--- config.mk ---
export PLATFORM = asap7
export DESIGN_NAME = iter_shifter_flat
export DESIGN_NICKNAME = d
export VERILOG_FILES = /design/src/rtl/iter_shifter_pkg.sv /design/src/rtl/iter_shifter_if.sv /design/src/rtl/iter_shifter_shift_step.sv /design/src/rtl/iter_shifter.sv /design/src/flat_wrapper.sv
export SDC_FILE = /design/constraint.sdc
export NUM_CORES = 1
export LEC_CHECK = 0
export BUFFER_PORTS_ARGS = -buffer_cell BUFx2_ASAP7_75t_R
export CAP_MARGIN = 20
export CORE_ASPECT_RATIO = 0.7
export CORE_MARGIN = 0.75
export CORE_UTILIZATION = 45
export CORNER = BC
export DETAILED_ROUTE_END_ITERATION = 10
export PLACE_DENSITY_LB_ADDON = 0.2
export SYNTH_ARGS = -nofsm -noshare
export SYNTH_HDL_FRONTEND = slang
export SYNTH_HIERARCHICAL = 1
export SYNTH_MINIMUM_KEEP_SIZE = 0
export SYNTH_SLANG_ARGS = --single-unit
--- constraint.sdc ---
# times in ps, capacitances in fF
create_clock -name clk -period 470 [get_ports clk]
set_clock_uncertainty 5 [all_clocks]
set_input_delay 94 -clock clk [delete_from_list [all_inputs] [get_ports clk]]
set_output_delay 94 -clock clk [all_outputs]
set_load 3 [all_outputs]
--- src/rtl/iter_shifter_pkg.sv ---
// shift_pkg: shared types for the iterative shifter.
//   shift_mode_e : shift modes as carried on in_mode
//   state_e      : sequencing states of iter_shifter
// Configuration macro ITER_SHIFTER_ROTATE_EN decides whether SH_ROL rotates
// (defined) or aliases SH_SLL (undefined); the encoding itself is fixed.
package shift_pkg;

  typedef enum logic [1:0] {
    SH_SLL = 2'b00,
    SH_SRL = 2'b01,
    SH_SRA = 2'b10,
    SH_ROL = 2'b11
  } shift_mode_e;

  typedef enum logic [1:0] {
    ST_IDLE  = 2'b00,
    ST_SHIFT = 2'b01,
    ST_DONE  = 2'b10
  } state_e;

endpackage

--- src/rtl/iter_shifter_if.sv ---
// iter_shifter_if: request/result handshake bundle for iter_shifter.
//   in_valid/in_ready   request handshake (operand, shift amount, mode)
//   out_valid/out_ready result handshake (out_data)
//   busy                shifter is working on or holding a request
// master: request source / result consumer.  slave: the shifter.
interface iter_shifter_if #(
  parameter int WIDTH = 32
) ();
  localparam int SHAMT_W = $clog2(WIDTH);

  logic               in_valid;
  logic               in_ready;
  logic [WIDTH-1:0]   in_data;
  logic [SHAMT_W-1:0] in_shamt;
  logic [1:0]         in_mode;
  logic               out_valid;
  logic               out_ready;
  logic [WIDTH-1:0]   out_data;
  logic               busy;

  modport master (
    output in_valid, in_data, in_shamt, in_mode, out_ready,
    input  in_ready, out_valid, out_data, busy
  );

  modport slave (
    input  in_valid, in_data, in_shamt, in_mode, out_ready,
    output in_ready, out_valid, out_data, busy
  );
endinterface

--- src/rtl/iter_shifter_shift_step.sv ---
// shift_step: combinational single step of the iterative shifter.
//   data   in   WIDTH      working value
//   amt    in   AMT_W      positions to shift this step, 0..STEP
//   mode   in   2          shift mode (shift_mode_e)
//   fill   in   1          bit shifted in for SRA
//   result out  WIDTH      shifted value
// Macro ITER_SHIFTER_ROTATE_EN: when undefined, SH_ROL falls into the SLL
// branch and no rotate path exists.
module shift_step
  import shift_pkg::*;
#(
  parameter int WIDTH = 32,
  parameter int STEP  = 1,
  localparam int AMT_W = $clog2(STEP + 1)
) (
  input  logic [WIDTH-1:0] data,
  input  logic [AMT_W-1:0] amt,
  input  shift_mode_e      mode,
  input  logic             fill,
  output logic [WIDTH-1:0] result
);

  // One candidate per amount 1..STEP; amt==0 passes data through.
  always_comb begin
    result = data;
    for (int k = 1; k <= STEP; k++) begin
      if (amt == AMT_W'(k)) begin
        case (mode)
          SH_SRL: result = data >> k;
          // Fill mask: top k bits set to the sign; k==WIDTH gives all-fill.
          SH_SRA: result = ({WIDTH{fill}} << (WIDTH - k)) | (data >> k);
`ifdef ITER_SHIFTER_ROTATE_EN
          SH_ROL: result = (data << k) | (data >> (WIDTH - k));
`endif
          default: result = data << k;
        endcase
      end
    end
  end

endmodule

--- src/rtl/iter_shifter.sv ---
// iter_shifter: multi-cycle shifter, up to STEP bit positions per clock.
//   clk    in   system clock, rising edge
//   rst_n  in   asynchronous active-low reset
//   bus    slave modport of iter_shifter_if (request/result handshakes, busy)
// Parameters: WIDTH (power of two, >= 4), STEP (power of two, <= WIDTH).
// Macro ITER_SHIFTER_ROTATE_EN enables rotate-left for mode 11; otherwise
// mode 11 behaves as SLL.
//
// state    | meaning
// ST_IDLE  | waiting for a request, in_ready high
// ST_SHIFT | shifting the working register, rem counts down to 0
// ST_DONE  | result on out_data, waiting for out_ready
module iter_shifter
  import shift_pkg::*;
#(
  parameter int WIDTH = 32,
  parameter int STEP  = 1
) (
  input logic         clk,
  input logic         rst_n,
  iter_shifter_if.slave bus
);
  localparam int SHAMT_W = $clog2(WIDTH);
  localparam int AMT_W   = $clog2(STEP + 1);

  state_e             state_q, state_d;
  logic [SHAMT_W-1:0] rem_q, rem_d;
  logic [WIDTH-1:0]   data_q, data_d;
  shift_mode_e        mode_q, mode_d;
  logic               sign_q, sign_d;
  logic [AMT_W-1:0]   step_amt;
  logic [WIDTH-1:0]   step_res;

  // s = min(STEP, rem); compare in int so STEP==WIDTH does not overflow SHAMT_W.
  always_comb begin
    if (int'(rem_q) < STEP) step_amt = AMT_W'(rem_q);
    else                    step_amt = AMT_W'(STEP);
  end

  shift_step #(
    .WIDTH (WIDTH),
    .STEP  (STEP)
  ) u_step (
    .data   (data_q),
    .amt    (step_amt),
    .mode   (mode_q),
    .fill   (sign_q),
    .result (step_res)
  );

  always_comb begin
    state_d = state_q;
    rem_d   = rem_q;
    data_d  = data_q;
    mode_d  = mode_q;
    sign_d  = sign_q;
    case (state_q)
      ST_IDLE: begin
        if (bus.in_valid && bus.in_ready) begin
          data_d  = bus.in_data;
          mode_d  = shift_mode_e'(bus.in_mode);
          sign_d  = bus.in_data[WIDTH-1];
          rem_d   = bus.in_shamt;
          state_d = (bus.in_shamt == '0) ? ST_DONE : ST_SHIFT;
        end
      end
      ST_SHIFT: begin
        data_d = step_res;
        rem_d  = rem_q - SHAMT_W'(step_amt);
        if (rem_q == SHAMT_W'(step_amt)) state_d = ST_DONE;
      end
      ST_DONE: begin
        if (bus.out_ready) state_d = ST_IDLE;
      end
      default: state_d = ST_IDLE;
    endcase
  end

  always_ff @(posedge clk or negedge rst_n) begin
    if (!rst_n) begin
      state_q <= ST_IDLE;
      rem_q   <= '0;
      data_q  <= '0;
      mode_q  <= SH_SLL;
      sign_q  <= 1'b0;
    end else begin
      state_q <= state_d;
      rem_q   <= rem_d;
      data_q  <= data_d;
      mode_q  <= mode_d;
      sign_q  <= sign_d;
    end
  end

  assign bus.in_ready  = rst_n & (state_q == ST_IDLE);
  assign bus.out_valid = (state_q == ST_DONE);
  assign bus.busy      = (state_q != ST_IDLE);
  assign bus.out_data  = data_q;

endmodule
--- src/flat_wrapper.sv ---
// flat-port wrapper written by rule: the top's interface ports become plain ports
module iter_shifter_flat import shift_pkg::*;
#(
  parameter int WIDTH = 32,
  parameter int STEP  = 1
)
  (clk, rst_n, bus_in_valid, bus_in_data, bus_in_shamt, bus_in_mode, bus_out_ready, bus_in_ready, bus_out_valid, bus_out_data, bus_busy);
  iter_shifter_if #(.WIDTH(WIDTH)) bus_i ();
  input logic clk;
  input logic rst_n;
  input wire logic [$bits(bus_i.in_valid)-1:0] bus_in_valid;
  input wire logic [$bits(bus_i.in_data)-1:0] bus_in_data;
  input wire logic [$bits(bus_i.in_shamt)-1:0] bus_in_shamt;
  input wire logic [$bits(bus_i.in_mode)-1:0] bus_in_mode;
  input wire logic [$bits(bus_i.out_ready)-1:0] bus_out_ready;
  output wire logic [$bits(bus_i.in_ready)-1:0] bus_in_ready;
  output wire logic [$bits(bus_i.out_valid)-1:0] bus_out_valid;
  output wire logic [$bits(bus_i.out_data)-1:0] bus_out_data;
  output wire logic [$bits(bus_i.busy)-1:0] bus_busy;
  assign bus_i.in_valid = bus_in_valid;
  assign bus_i.in_data = bus_in_data;
  assign bus_i.in_shamt = bus_in_shamt;
  assign bus_i.in_mode = bus_in_mode;
  assign bus_i.out_ready = bus_out_ready;
  assign bus_in_ready = bus_i.in_ready;
  assign bus_out_valid = bus_i.out_valid;
  assign bus_out_data = bus_i.out_data;
  assign bus_busy = bus_i.busy;
  iter_shifter #(.WIDTH(WIDTH), .STEP(STEP)) u_core (.clk(clk), .rst_n(rst_n), .bus(bus_i));
endmodule
## Yosys cells after proc, flatten, opt, wreduce, memory -nomap -nowiden

Index checks and enable logic that the tools add are counted.

- Register bits: 42
- Bits of input ports: 43
- Output and inout bits: 35
- Word-level logic and storage cells: 39

- Add/sub/neg operators: 1
- $lt $le $gt $ge: 1
- Eq/ne operators: 9
- Mux-type cells: 12
- Bitwise logic cells: 2
- Reduce and logical (&&, ||, !) cells: 9

Operator list:

| operator | number |
|---|---|
| $pmux W32 S2 | 2 |
| $mux W32 | 2 |
| $or A32 B31 Y32 | 1 |
| $pmux W5 S2 | 1 |
| $mux W2 | 4 |
| $ne A2 B1 Y1 const B | 3 |
| $pmux W2 S3 | 1 |
| $reduce_and A3 Y1 | 2 |
| $eq A5 B1 Y1 | 1 |
| $logic_not A5 Y1 | 1 |
| $lt A5 B1 Y1 const B | 1 |
| $mux W5 | 1 |
| $sub A5 B1 Y5 | 1 |
| $eq A2 B1 Y1 const B | 2 |
| $eq A2 B2 Y1 const B | 2 |
| $reduce_and A2 Y1 | 2 |
| $reduce_bool A2 Y1 | 2 |
| $logic_not A2 Y1 | 1 |
| $ne A2 B2 Y1 const B | 1 |
| $and A1 B1 Y1 | 1 |
| $logic_and A1 B1 Y1 | 1 |
| $mux W1 | 1 |

## Depth between registers and ports, before layout

Gate-level depths: netlist of run 1.

- Depth in word-level cells: 5
- Mapped depth: 10

## By module

The synthesis of run 1 kept the hierarchy.

Modules (own cells, without submodules):

| module | instances | cells each | area an instance (um^2) |
|---|---|---|---|
| iter_shifter | 1 | 273 | 36.013 |
| shift_step | 1 | 111 | 12.116 |

## Least setup slack after synthesis of run 1

OpenSTA, ideal clock, no wires.

- Path type: reg-to-reg
- Start point: register u_core.rem_q[0]
- End point: register u_core.data_q[27] (netlist: u_core/bus.out_data[27])
- Setup time: 5.2 ps
- Arrival: 232.5 ps
- Path slack: 227.3 ps
- Stages on the path, launching flop included: 11
- Buffers on the path: 1
- Period minus slack after synthesis: 242.7 ps
- Cell sequence: DFFASRHQNx1 > AND3x1 > AND3x1 > INVx1 > BUFx2 > AND2x2 > AND2x2 > AO221x2 > AND3x1 > AO21x1 > OA21x2

- Cells in the longest elaborated chain, start to end: 4

Ends and longest elaborated chain:

| item | line | source |
|---|---|---|
| from (decl) | iter_shifter.sv:27 | `logic [SHAMT_W-1:0] rem_q, rem_d;` |
| from (signal assigned) | iter_shifter.sv:88 | `rem_q <= rem_d;` |
| $lt A5 B1 Y1 | iter_shifter.sv:36 | `if (int'(rem_q) < STEP) step_amt = AMT_W'(rem_q);` |
| $mux W1 (*) | iter_shifter.sv:36 |  |
| net u_core.step_amt | iter_shifter.sv:31 | `logic [AMT_W-1:0] step_amt;` |
| $ne A2 B1 Y1 (no source line) (*) | -- |  |
| $reduce_and A3 Y1 (no source line) (*) | -- |  |
| to (signal assigned) | iter_shifter.sv:89 | `data_q <= data_d;` |
| to (decl) | iter_shifter.sv:28 | `logic [WIDTH-1:0] data_q, data_d;` |

Mark *: on every way through the listed nets, which the timed path passes. The rest lies on a longest branch.
A chain may end at the register's enable or synchronous reset.

## Final worst setup path of run 1

- Start point: register u_core.rem_q[0]
- End point: register u_core.data_q[15] (netlist: u_core/bus.out_data[15])

Same word-level chain as after synthesis.

==> results of run 1 <==
-- final cells by class --
type	count	area, um2
Clock buffer	7	0.919
Multi-Input combinational cell	266	27.1
Timing Repair Buffer	81	6.02
Inverter	42	1.90
Sequential cell	42	15.9
Tap cell	62	1.81
Clock inverter	1	0.0875
Tie cell	42	1.84
Fill cell	586	47.5
-- per-stage QoR --
step / cell area [um2] / hold slack [ps] / util [%] / instances
finish: 55.5 / 36.7 / 53.9 / 543
global route: 55.5 / 38.1 / 53.9 / 543
floorplan: 49.9 / 34.5 / - / 425
CTS: 55.5 / 36.6 / 53.9 / 543
global placement: 54.5 / 36.4 / 52.9 / 535
detailed placement: 54.5 / 36.5 / 52.9 / 535
-- metal layers --
metal	wire length [um]	up-vias	track usage [%]	share of wire [%]
M1	-	1464	-	-
M2	406	2047	22.1	39
M3	453	298	17.1	44
M4	137	44	2.76	13
M5	32	0	2.01	3.1
M6	0	0	0	0
M7	0	-	0	0
-- worst reg2reg max path, stage by stage (launching register included) --
cell and delay [ps]:
DFFASRHQNx1 52, AND3x1 33, AND3x1 20, INVx1 8, INVx1 61, AO221x2 61, AND3x1 18, AO21x1 13
OA21x2 16
-- synthesized netlist by cell type, drive strengths merged --
cell,instances,share of area (%)
DFFASRHQN,42,33
AO221,32,11
OR5,1,0.24
AOI22,1,0.30
INV,42,3.9
AND2,60,11
XNOR2,1,0.36
OA21,37,7.8
OAI22,4,1.2
BUF,33,6.7
AND4,2,0.42
NAND2,37,7.0
AOI21,3,0.73
TIEHI,1,0.091
AND3,38,6.9
AO21,39,7.1
NOR2,5,0.91
AO22,3,0.85
XOR2,1,0.33
NOR3,1,0.33
AND5,1,0.24
-- logic make-up (layout without fill, tap and decap cells) --
family	count (synthesis)	count (layout)	synth area share [%]
buf+inv	75	131	10.6
compound gates	119	119	28.6
flops	42	42	33.1
other cells	1	42	0.0909
xor+xnor	2	2	0.697
simple gates	145	145	26.9
-- state kept, by name, summed over array words and instances, names as in the netlist --
signal               count
u_core/mode_q            2
u_core/state_q           2
u_core/rem_q             5
u_core/bus.out_data     32
u_core/sign_q            1
-- final timing paths --
| check | cells past startpoint | from | end | slack (ps) |
|---|---|---|---|---|
| max reg2reg | 8 | u_core/rem_q[0] | u_core/bus.out_data[15] | 171 |
| min reg2reg | 1 | u_core/rem_q[2] | u_core/rem_q[2] | 37 |
| min in group asynchronous | 2 | rst_n | u_core/bus.out_data[1] | 72 |
| min | 1 | u_core/rem_q[2] | u_core/rem_q[2] | 37 |
| max in group asynchronous | 2 | rst_n | u_core/sign_q | 366 |
| max | 8 | u_core/rem_q[0] | u_core/bus.out_data[15] | 171 |
==> impl_metrics.py, run 1 <==
metrics = {
    "outcome": {
        "status": "completed",
    },
    "floorplanning": {
        "rows": 31,
        "die-width_um": 13.9,
        "start_util_pct": 46.7,
        "io_pins": 78,
        "dieArea_um2": 141,
        "core_um2": 103,
        "die_h_um": 10.2,
    },
    "sta": {
        "fin_crit_sh_pct": 63.7,
        "min_period_ps": 299,
        "worst_pin_slew_ps": 158,
        "fmaxAchievable_mhz": 3340,
        "setup_violations": 0,
        "drv_slew": 0,
        "slew_headroom_pct": 50.8,
        "finalWorstSetupSlack_ps": 171,
        "tns_ps": 0,
        "grt_setup_unrepaired": "no",
        "hold_viol_final": 0,
    },
    "drt": {
        "drc": 0,
        "dr.pass1.iters": 4,
        "totalWireLength_mm": 1.03,
        "via_count": 3853,
        "drtIter0Drc": 140,
        "wire_per_inst_um": 1.90,
        "ant_nets": 0,
        "viasPerCell": 7.10,
    },
    "worst_setup_path": {
        "worst-path-buf-inv": 2,
        "critPathTopFamily": "compound AO/OA/AOI/OAI gates",
        "endpoint_kind": "flop",
        "cp-start-kind": "flop",
        "slowest_delay_ps": 61,
        "crit_chain": "AND3x1 -> AND3x1 -> INVx1 -> INVx1 -> AO221x2 -> AND3x1 -> AO21x1 -> OA21x2",
        "crit_type": "flop to flop",
        "worstPathRequired_ps": 494,
        "arrival_ps": 323,
        "crit_slowest_cell": "INVx1",
        "worstPathMaxFanout": 32,
        "cp_common_cell": "AND3x1",
    },
    "cts": {
        "clockBufferDepth": 2,
        "clock_latency_ps": 42,
        "hold_buffers": 0,
        "post_cts_resized": 0,
        "cts_tree": "done",
        "root_buffer": "BUFx4",
        "cts_buffers": 5,
        "htreeDepth": 2,
        "cts_setup_buffers": 0,
        "clk_pin_slew_worst_paths_ps": 18,
        "cts.sinks": 42,
    },
    "run": {
        "cap_violations": 0,
    },
    "logic_synthesis": {
        "yosys_warnings": 34,
        "syn_inst": 384,
        "netlist_area_um2": 48.1,
        "ys_seq_elements": 42,
        "seq_area_frac_synth_pct": 33.1,
        "syn_area_per_cell_um2": 0.125,
        "yosys.cell_types.count": 30,
    },
    "hold_path": {
        "hold_path.class": "flop to flop",
    },
    "global_route": {
        "grtUsageTotal_pct": 9.00,
        "overflow": 0,
        "grt_pass1_vias": 3521,
        "grt_pass1_wl_mm": 1.64,
        "grt_max_degree": 44,
    },
    "place": {
        "place_congestion": 0.592,
        "place_hpwl_um": 687,
        "pre_cts_ws_ps": 174,
        "portBuffers": 77,
    },
    "layout": {
        "final_common_cell": "BUFx2",
        "syn2layout_area_growth_pct": 15.4,
        "nNetsFinal": 523,
        "drive_gt1_share_pct": 45.9,
        "most-common-layout-cells": "BUFx2 (77), AND2x2 (60), DFFASRHQNx1 (42), TIEHIx1 (42), INVx1 (40)",
        "antenna_cells": 0,
    },
}
Power of run 1 is left out: the tool's default activity adds up to more than one toggle a clock period on the data nets, which glitch-free logic cannot reach.
==> run 2: changes to the inputs <==
clock period = 310 ps   (was 470 ps; I/O delays follow)
==> run 2 against run 1 <==
Critical path depth up 3. Sequential share of layout area fell by 0.39 points. Global-route usage is 0.33 points higher. Non-clock buffer count rose by 7. Sequential cell count did not move. First-iteration DRC count increased by 10%. Fmax grew 5.9%. Worst hold slack got worse by 11 ps. Critical endpoint is now u_core/bus.out_data[31].
==> impl_metrics.py, run 2 (same netlist as run 1, synthesis figures left out) <==
metrics = {
    "drt": {
        "drc": 0,
        "m2Wirelength_um": 437,
        "wl_m4_um": 98,
        "ant_nets": 0,
        "dr.pass1.iters": 4,
        "via_count": 3866,
        "wire_per_inst_um": 1.87,
        "totalWireLength_mm": 1.03,
        "top_layer": "M5",
        "wl_m3_um": 453,
        "viasPerCell": 7.03,
        "drtIter0Drc": 154,
    },
    "cts": {
        "cts_buffers": 5,
        "clk_pin_slew_worst_paths_ps": 18,
        "cts.sinks": 42,
        "post_cts_resized": 0,
        "root_buffer": "BUFx4",
        "cts_tree": "done",
        "hold_buffers": 0,
        "htreeDepth": 2,
        "cts_setup_buffers": 0,
        "clockBufferDepth": 2,
        "clock_latency_ps": 43,
    },
    "place": {
        "place_congestion": 0.581,
        "place_hpwl_um": 725,
        "portBuffers": 77,
    },
    "layout": {
        "nNetsFinal": 530,
        "drive_gt1_share_pct": 46.7,
        "final_common_cell": "BUFx2",
        "largest_register_ffs": 32,
        "syn2layout_area_growth_pct": 17.0,
        "most-common-layout-cells": "BUFx2 (78), AND2x2 (60), DFFASRHQNx1 (42), TIEHIx1 (42), INVx1 (40)",
        "antenna_cells": 0,
    },
    "sta": {
        "fin_crit_sh_pct": 91.2,
        "setup_violations": 0,
        "slew_headroom_pct": 69.5,
        "drv_slew": 0,
        "min_period_ps": 283,
        "hold_viol_final": 0,
        "fmaxAchievable_mhz": 3540,
        "grt_setup_unrepaired": "no",
        "tns_ps": 0,
        "worst_pin_slew_ps": 97.6,
    },
    "global_route": {
        "grt_pass1_wl_mm": 1.71,
        "grt_max_degree": 44,
        "overflow": 0,
        "grtUsageTotal_pct": 9.33,
        "grt_pass1_vias": 3628,
    },
    "floorplanning": {
        "core_um2": 103,
        "die-width_um": 13.9,
        "die_h_um": 10.2,
        "io_pins": 78,
        "rows": 31,
        "start_util_pct": 46.7,
        "dieArea_um2": 141,
    },
    "worst_setup_path": {
        "regToRegStartpoint": "u_core/rem_q[0]",
        "rr_worst_depth": 11,
        "crit_type": "flop to flop",
        "startpoint": "u_core/rem_q[0]",
        "worstPathMaxFanout": 34,
        "endpoint_kind": "flop",
        "cp-start-kind": "flop",
        "r2r_slack_ps": 27,
        "arrival_ps": 308,
        "worstPathRequired_ps": 335,
        "reg2reg_to": "u_core/bus.out_data[31]",
    },
    "outcome": {
        "status": "completed",
    },
    "hold_path": {
        "holdPathStages": 2,
        "hold_end": "u_core/rem_q[4]",
        "min_from": "bus_in_shamt[4]",
        "hold_path.class": "input port to flop",
    },
    "run": {
        "cap_violations": 0,
    },
}
[run 2: cell types whose count changed in the layout (fill, tap and decap cells not counted)]
cell    previous run  this run
INVx4              2         1
BUFx6f             1         4
BUFx2             77        78
BUFx3              3         7
[run 2: critical path, cell delays in order (launching register included)]
cell         delay, ps
DFFASRHQNx1         52
AND3x1              32
AND3x1              20
INVx1                8
BUFx6f              16
INVx1               17
BUFx3               25
AO221x1             19
OA21x2              16
AND3x1              17
AO21x1              12
OA21x2              15
[run 2: stage by stage]
step | hold WS (ps) | worst slack, ps | instance area (um2) | cells | utilization (%)
after floorplan | 34.5 | 67.3 | 49.9 | 425 | -
after global placement | 36.3 | 47.3 | 55.3 | 542 | 53.7
after detailed placement | 36.8 | 43.0 | 55.3 | 542 | 53.7
after CTS | 24.5 | 40.3 | 56.3 | 550 | 54.7
after global routing | 23.2 | 23.6 | 56.3 | 550 | 54.7
final | 25.5 | 27.3 | 56.3 | 550 | 54.7
[run 2: final cells by class]
class                           instances  area [um2]
Clock buffer                            8       0.991
Fill cell                             594        46.7
Multi-Input combinational cell        266        27.1
Timing Repair Buffer                   88        6.81
Tap cell                               62        1.81
Sequential cell                        42        15.9
Inverter                               42        1.90
Tie cell                               42        1.84
[run 2: worst max-delay path by stage]
stage / slack [ps] / depth (start not counted) / to
2_1_floorplan: 67 / 10 / u_core/bus.out_data[27]
3_3_place_gp: 47 / 11 / u_core/bus.out_data[31]
3_5_place_dp: 43 / 11 / u_core/bus.out_data[31]
4_1_cts: 40 / 11 / u_core/bus.out_data[31]
5_1_grt: 24 / 11 / u_core/bus.out_data[31]
6_report: 27 / 11 / u_core/bus.out_data[31]
[run 2: per-layer routing]
metal  global-route usage [%]  up-vias
M7                          0        -
M6                          0        0
M5                       2.41        0
M4                       3.21       53
M3                       17.3      240
M2                       22.7     2095
M1                          -     1478
Power of run 2 is left out for the same reason.
==> run 3: changes to the inputs <==
MAX_ROUTING_LAYER = M5   (was default)
==> run 3 against run 2 <==
Die area is the same. First-iteration DRC count shrank 10%. Register-to-register slack gained 11 ps. Worst hold slack gained 0.30 ps. Global-route usage grew 2.8 points. Sequential share of layout area is the same. Wire length grew 0.39%. Final cell count is the same.
==> impl_metrics.py, run 3 (same netlist as run 1, synthesis figures left out) <==
metrics = {
    "place": {
        "place_inst": 542,
        "placed_area_um2": 55.3,
        "place_congestion": 0.638,
        "portBuffers": 77,
        "place_hpwl_um": 728,
    },
    "layout": {
        "most-common-layout-cells": "BUFx2 (78), AND2x2 (60), DFFASRHQNx1 (42), TIEHIx1 (42), INVx1 (40)",
        "largest_register_ffs": 32,
        "drive_gt1_share_pct": 46.7,
        "final_common_cell": "BUFx2",
        "syn2layout_area_growth_pct": 17.0,
        "fillers": 590,
        "layoutNonFillerInstCount": 550,
        "nNetsFinal": 530,
        "antenna_cells": 0,
        "utilization_pct": 54.7,
        "fin_area_um2": 56.3,
    },
    "hold_path": {
        "min_from": "bus_in_shamt[4]",
        "holdPathStages": 2,
        "hold_path.class": "input port to flop",
        "hold_end": "u_core/rem_q[4]",
    },
    "global_route": {
        "grt_pass1_wl_mm": 1.71,
        "top_usage_layer": "M2",
        "grtUsageTotal_pct": 12.1,
        "grt_pass1_vias": 3670,
        "grt_use_m4_pct": 2.76,
        "grtUsagem2_pct": 22.9,
        "grtUsagem3_pct": 17.6,
        "overflow": 0,
        "grt_max_degree": 44,
    },
    "worst_setup_path": {
        "regToRegStartpoint": "u_core/rem_q[0]",
        "crit_type": "flop to flop",
        "cp-start-kind": "flop",
        "rr_worst_depth": 11,
        "worstPathMaxFanout": 34,
        "arrival_ps": 296,
        "worstPathRequired_ps": 335,
        "r2r_slack_ps": 38,
        "reg2reg_to": "u_core/bus.out_data[31]",
        "endpoint_kind": "flop",
    },
    "outcome": {
        "status": "completed",
    },
    "cts": {
        "clockBufferDepth": 2,
        "root_buffer": "BUFx4",
        "cts_tree": "done",
        "hold_buffers": 0,
        "post_cts_resized": 0,
        "clock_latency_ps": 42,
        "cts_buffers": 5,
        "cts.sinks": 42,
        "cts_setup_buffers": 0,
        "htreeDepth": 2,
        "clk_pin_slew_worst_paths_ps": 18,
    },
    "floorplanning": {
        "start_util_pct": 46.7,
        "die-width_um": 13.9,
        "core_um2": 103,
        "dieArea_um2": 141,
        "rows": 31,
        "die_h_um": 10.2,
        "io_pins": 78,
    },
    "drt": {
        "dr.pass1.iters": 5,
        "totalWireLength_mm": 1.03,
        "wire_per_inst_um": 1.87,
        "via_count": 3873,
        "ant_nets": 0,
        "drc": 0,
        "drtIter0Drc": 138,
        "viasPerCell": 7.04,
    },
    "sta": {
        "hold_viol_final": 0,
        "fmaxAchievable_mhz": 3680,
        "tns_ps": 0,
        "setup_violations": 0,
        "grt_setup_unrepaired": "no",
        "fin_crit_sh_pct": 87.7,
        "slew_headroom_pct": 67.6,
        "min_period_ps": 272,
        "worst_pin_slew_ps": 104,
        "drv_slew": 0,
    },
    "run": {
        "cap_violations": 0,
    },
}
[run 3: cell counts in the layout (fill, tap and decap cells not counted)]
No cell type changed its count.
[run 3: final cells by class]
class | count | area [um2] | area share, %
Multi-Input combinational cell | 266 | 27.1 | 48.0
Tie cell | 42 | 1.84 | 3.26
Tap cell | 62 | 1.81 | 3.21
Timing Repair Buffer | 88 | 6.81 | 12.1
Clock buffer | 8 | 0.991 | 1.76
Inverter | 42 | 1.90 | 3.37
Sequential cell | 42 | 15.9 | 28.3
[run 3: worst max path at each step]
stage               startpoint                 endpoint  slack [ps]  cells after the start
2_1_floorplan  u_core/rem_q[0]  u_core/bus.out_data[27]          67                     10
3_3_place_gp   u_core/rem_q[0]  u_core/bus.out_data[31]          47                     11
3_5_place_dp   u_core/rem_q[0]  u_core/bus.out_data[31]          42                     11
4_1_cts        u_core/rem_q[0]  u_core/bus.out_data[31]          40                     11
5_1_grt        u_core/rem_q[0]  u_core/bus.out_data[31]          32                     11
6_report       u_core/rem_q[0]  u_core/bus.out_data[31]          38                     11
[run 3: stage by stage]
stage	hold WS [ps]	setup WS [ps]
finish	25.8	38.2
global route	23.2	32.0
CTS	24.6	39.7
detailed placement	36.8	42.2
global placement	36.3	47.2
floorplan	34.5	67.3
[run 3: worst max-delay path: stages, from the launching register on]
cell and delay (ps):
DFFASRHQNx1 52, AND3x1 32, AND3x1 20, INVx1 8, BUFx6f 20, INVx1 14
BUFx3 24, AO221x1 20, OA21x2 16, AND3x1 17, AO21x1 12, OA21x2 15
[run 3: per-layer routing]
metal / share of wire, % / vias up / wire length, um
M7: 0 / - / 0
M6: 0 / 0 / 0
M5: 3.3 / 0 / 34
M4: 8.0 / 45 / 82
M3: 44 / 227 / 455
M2: 44 / 2124 / 458
M1: - / 1477 / -
Power of run 3 is left out for the same reason.
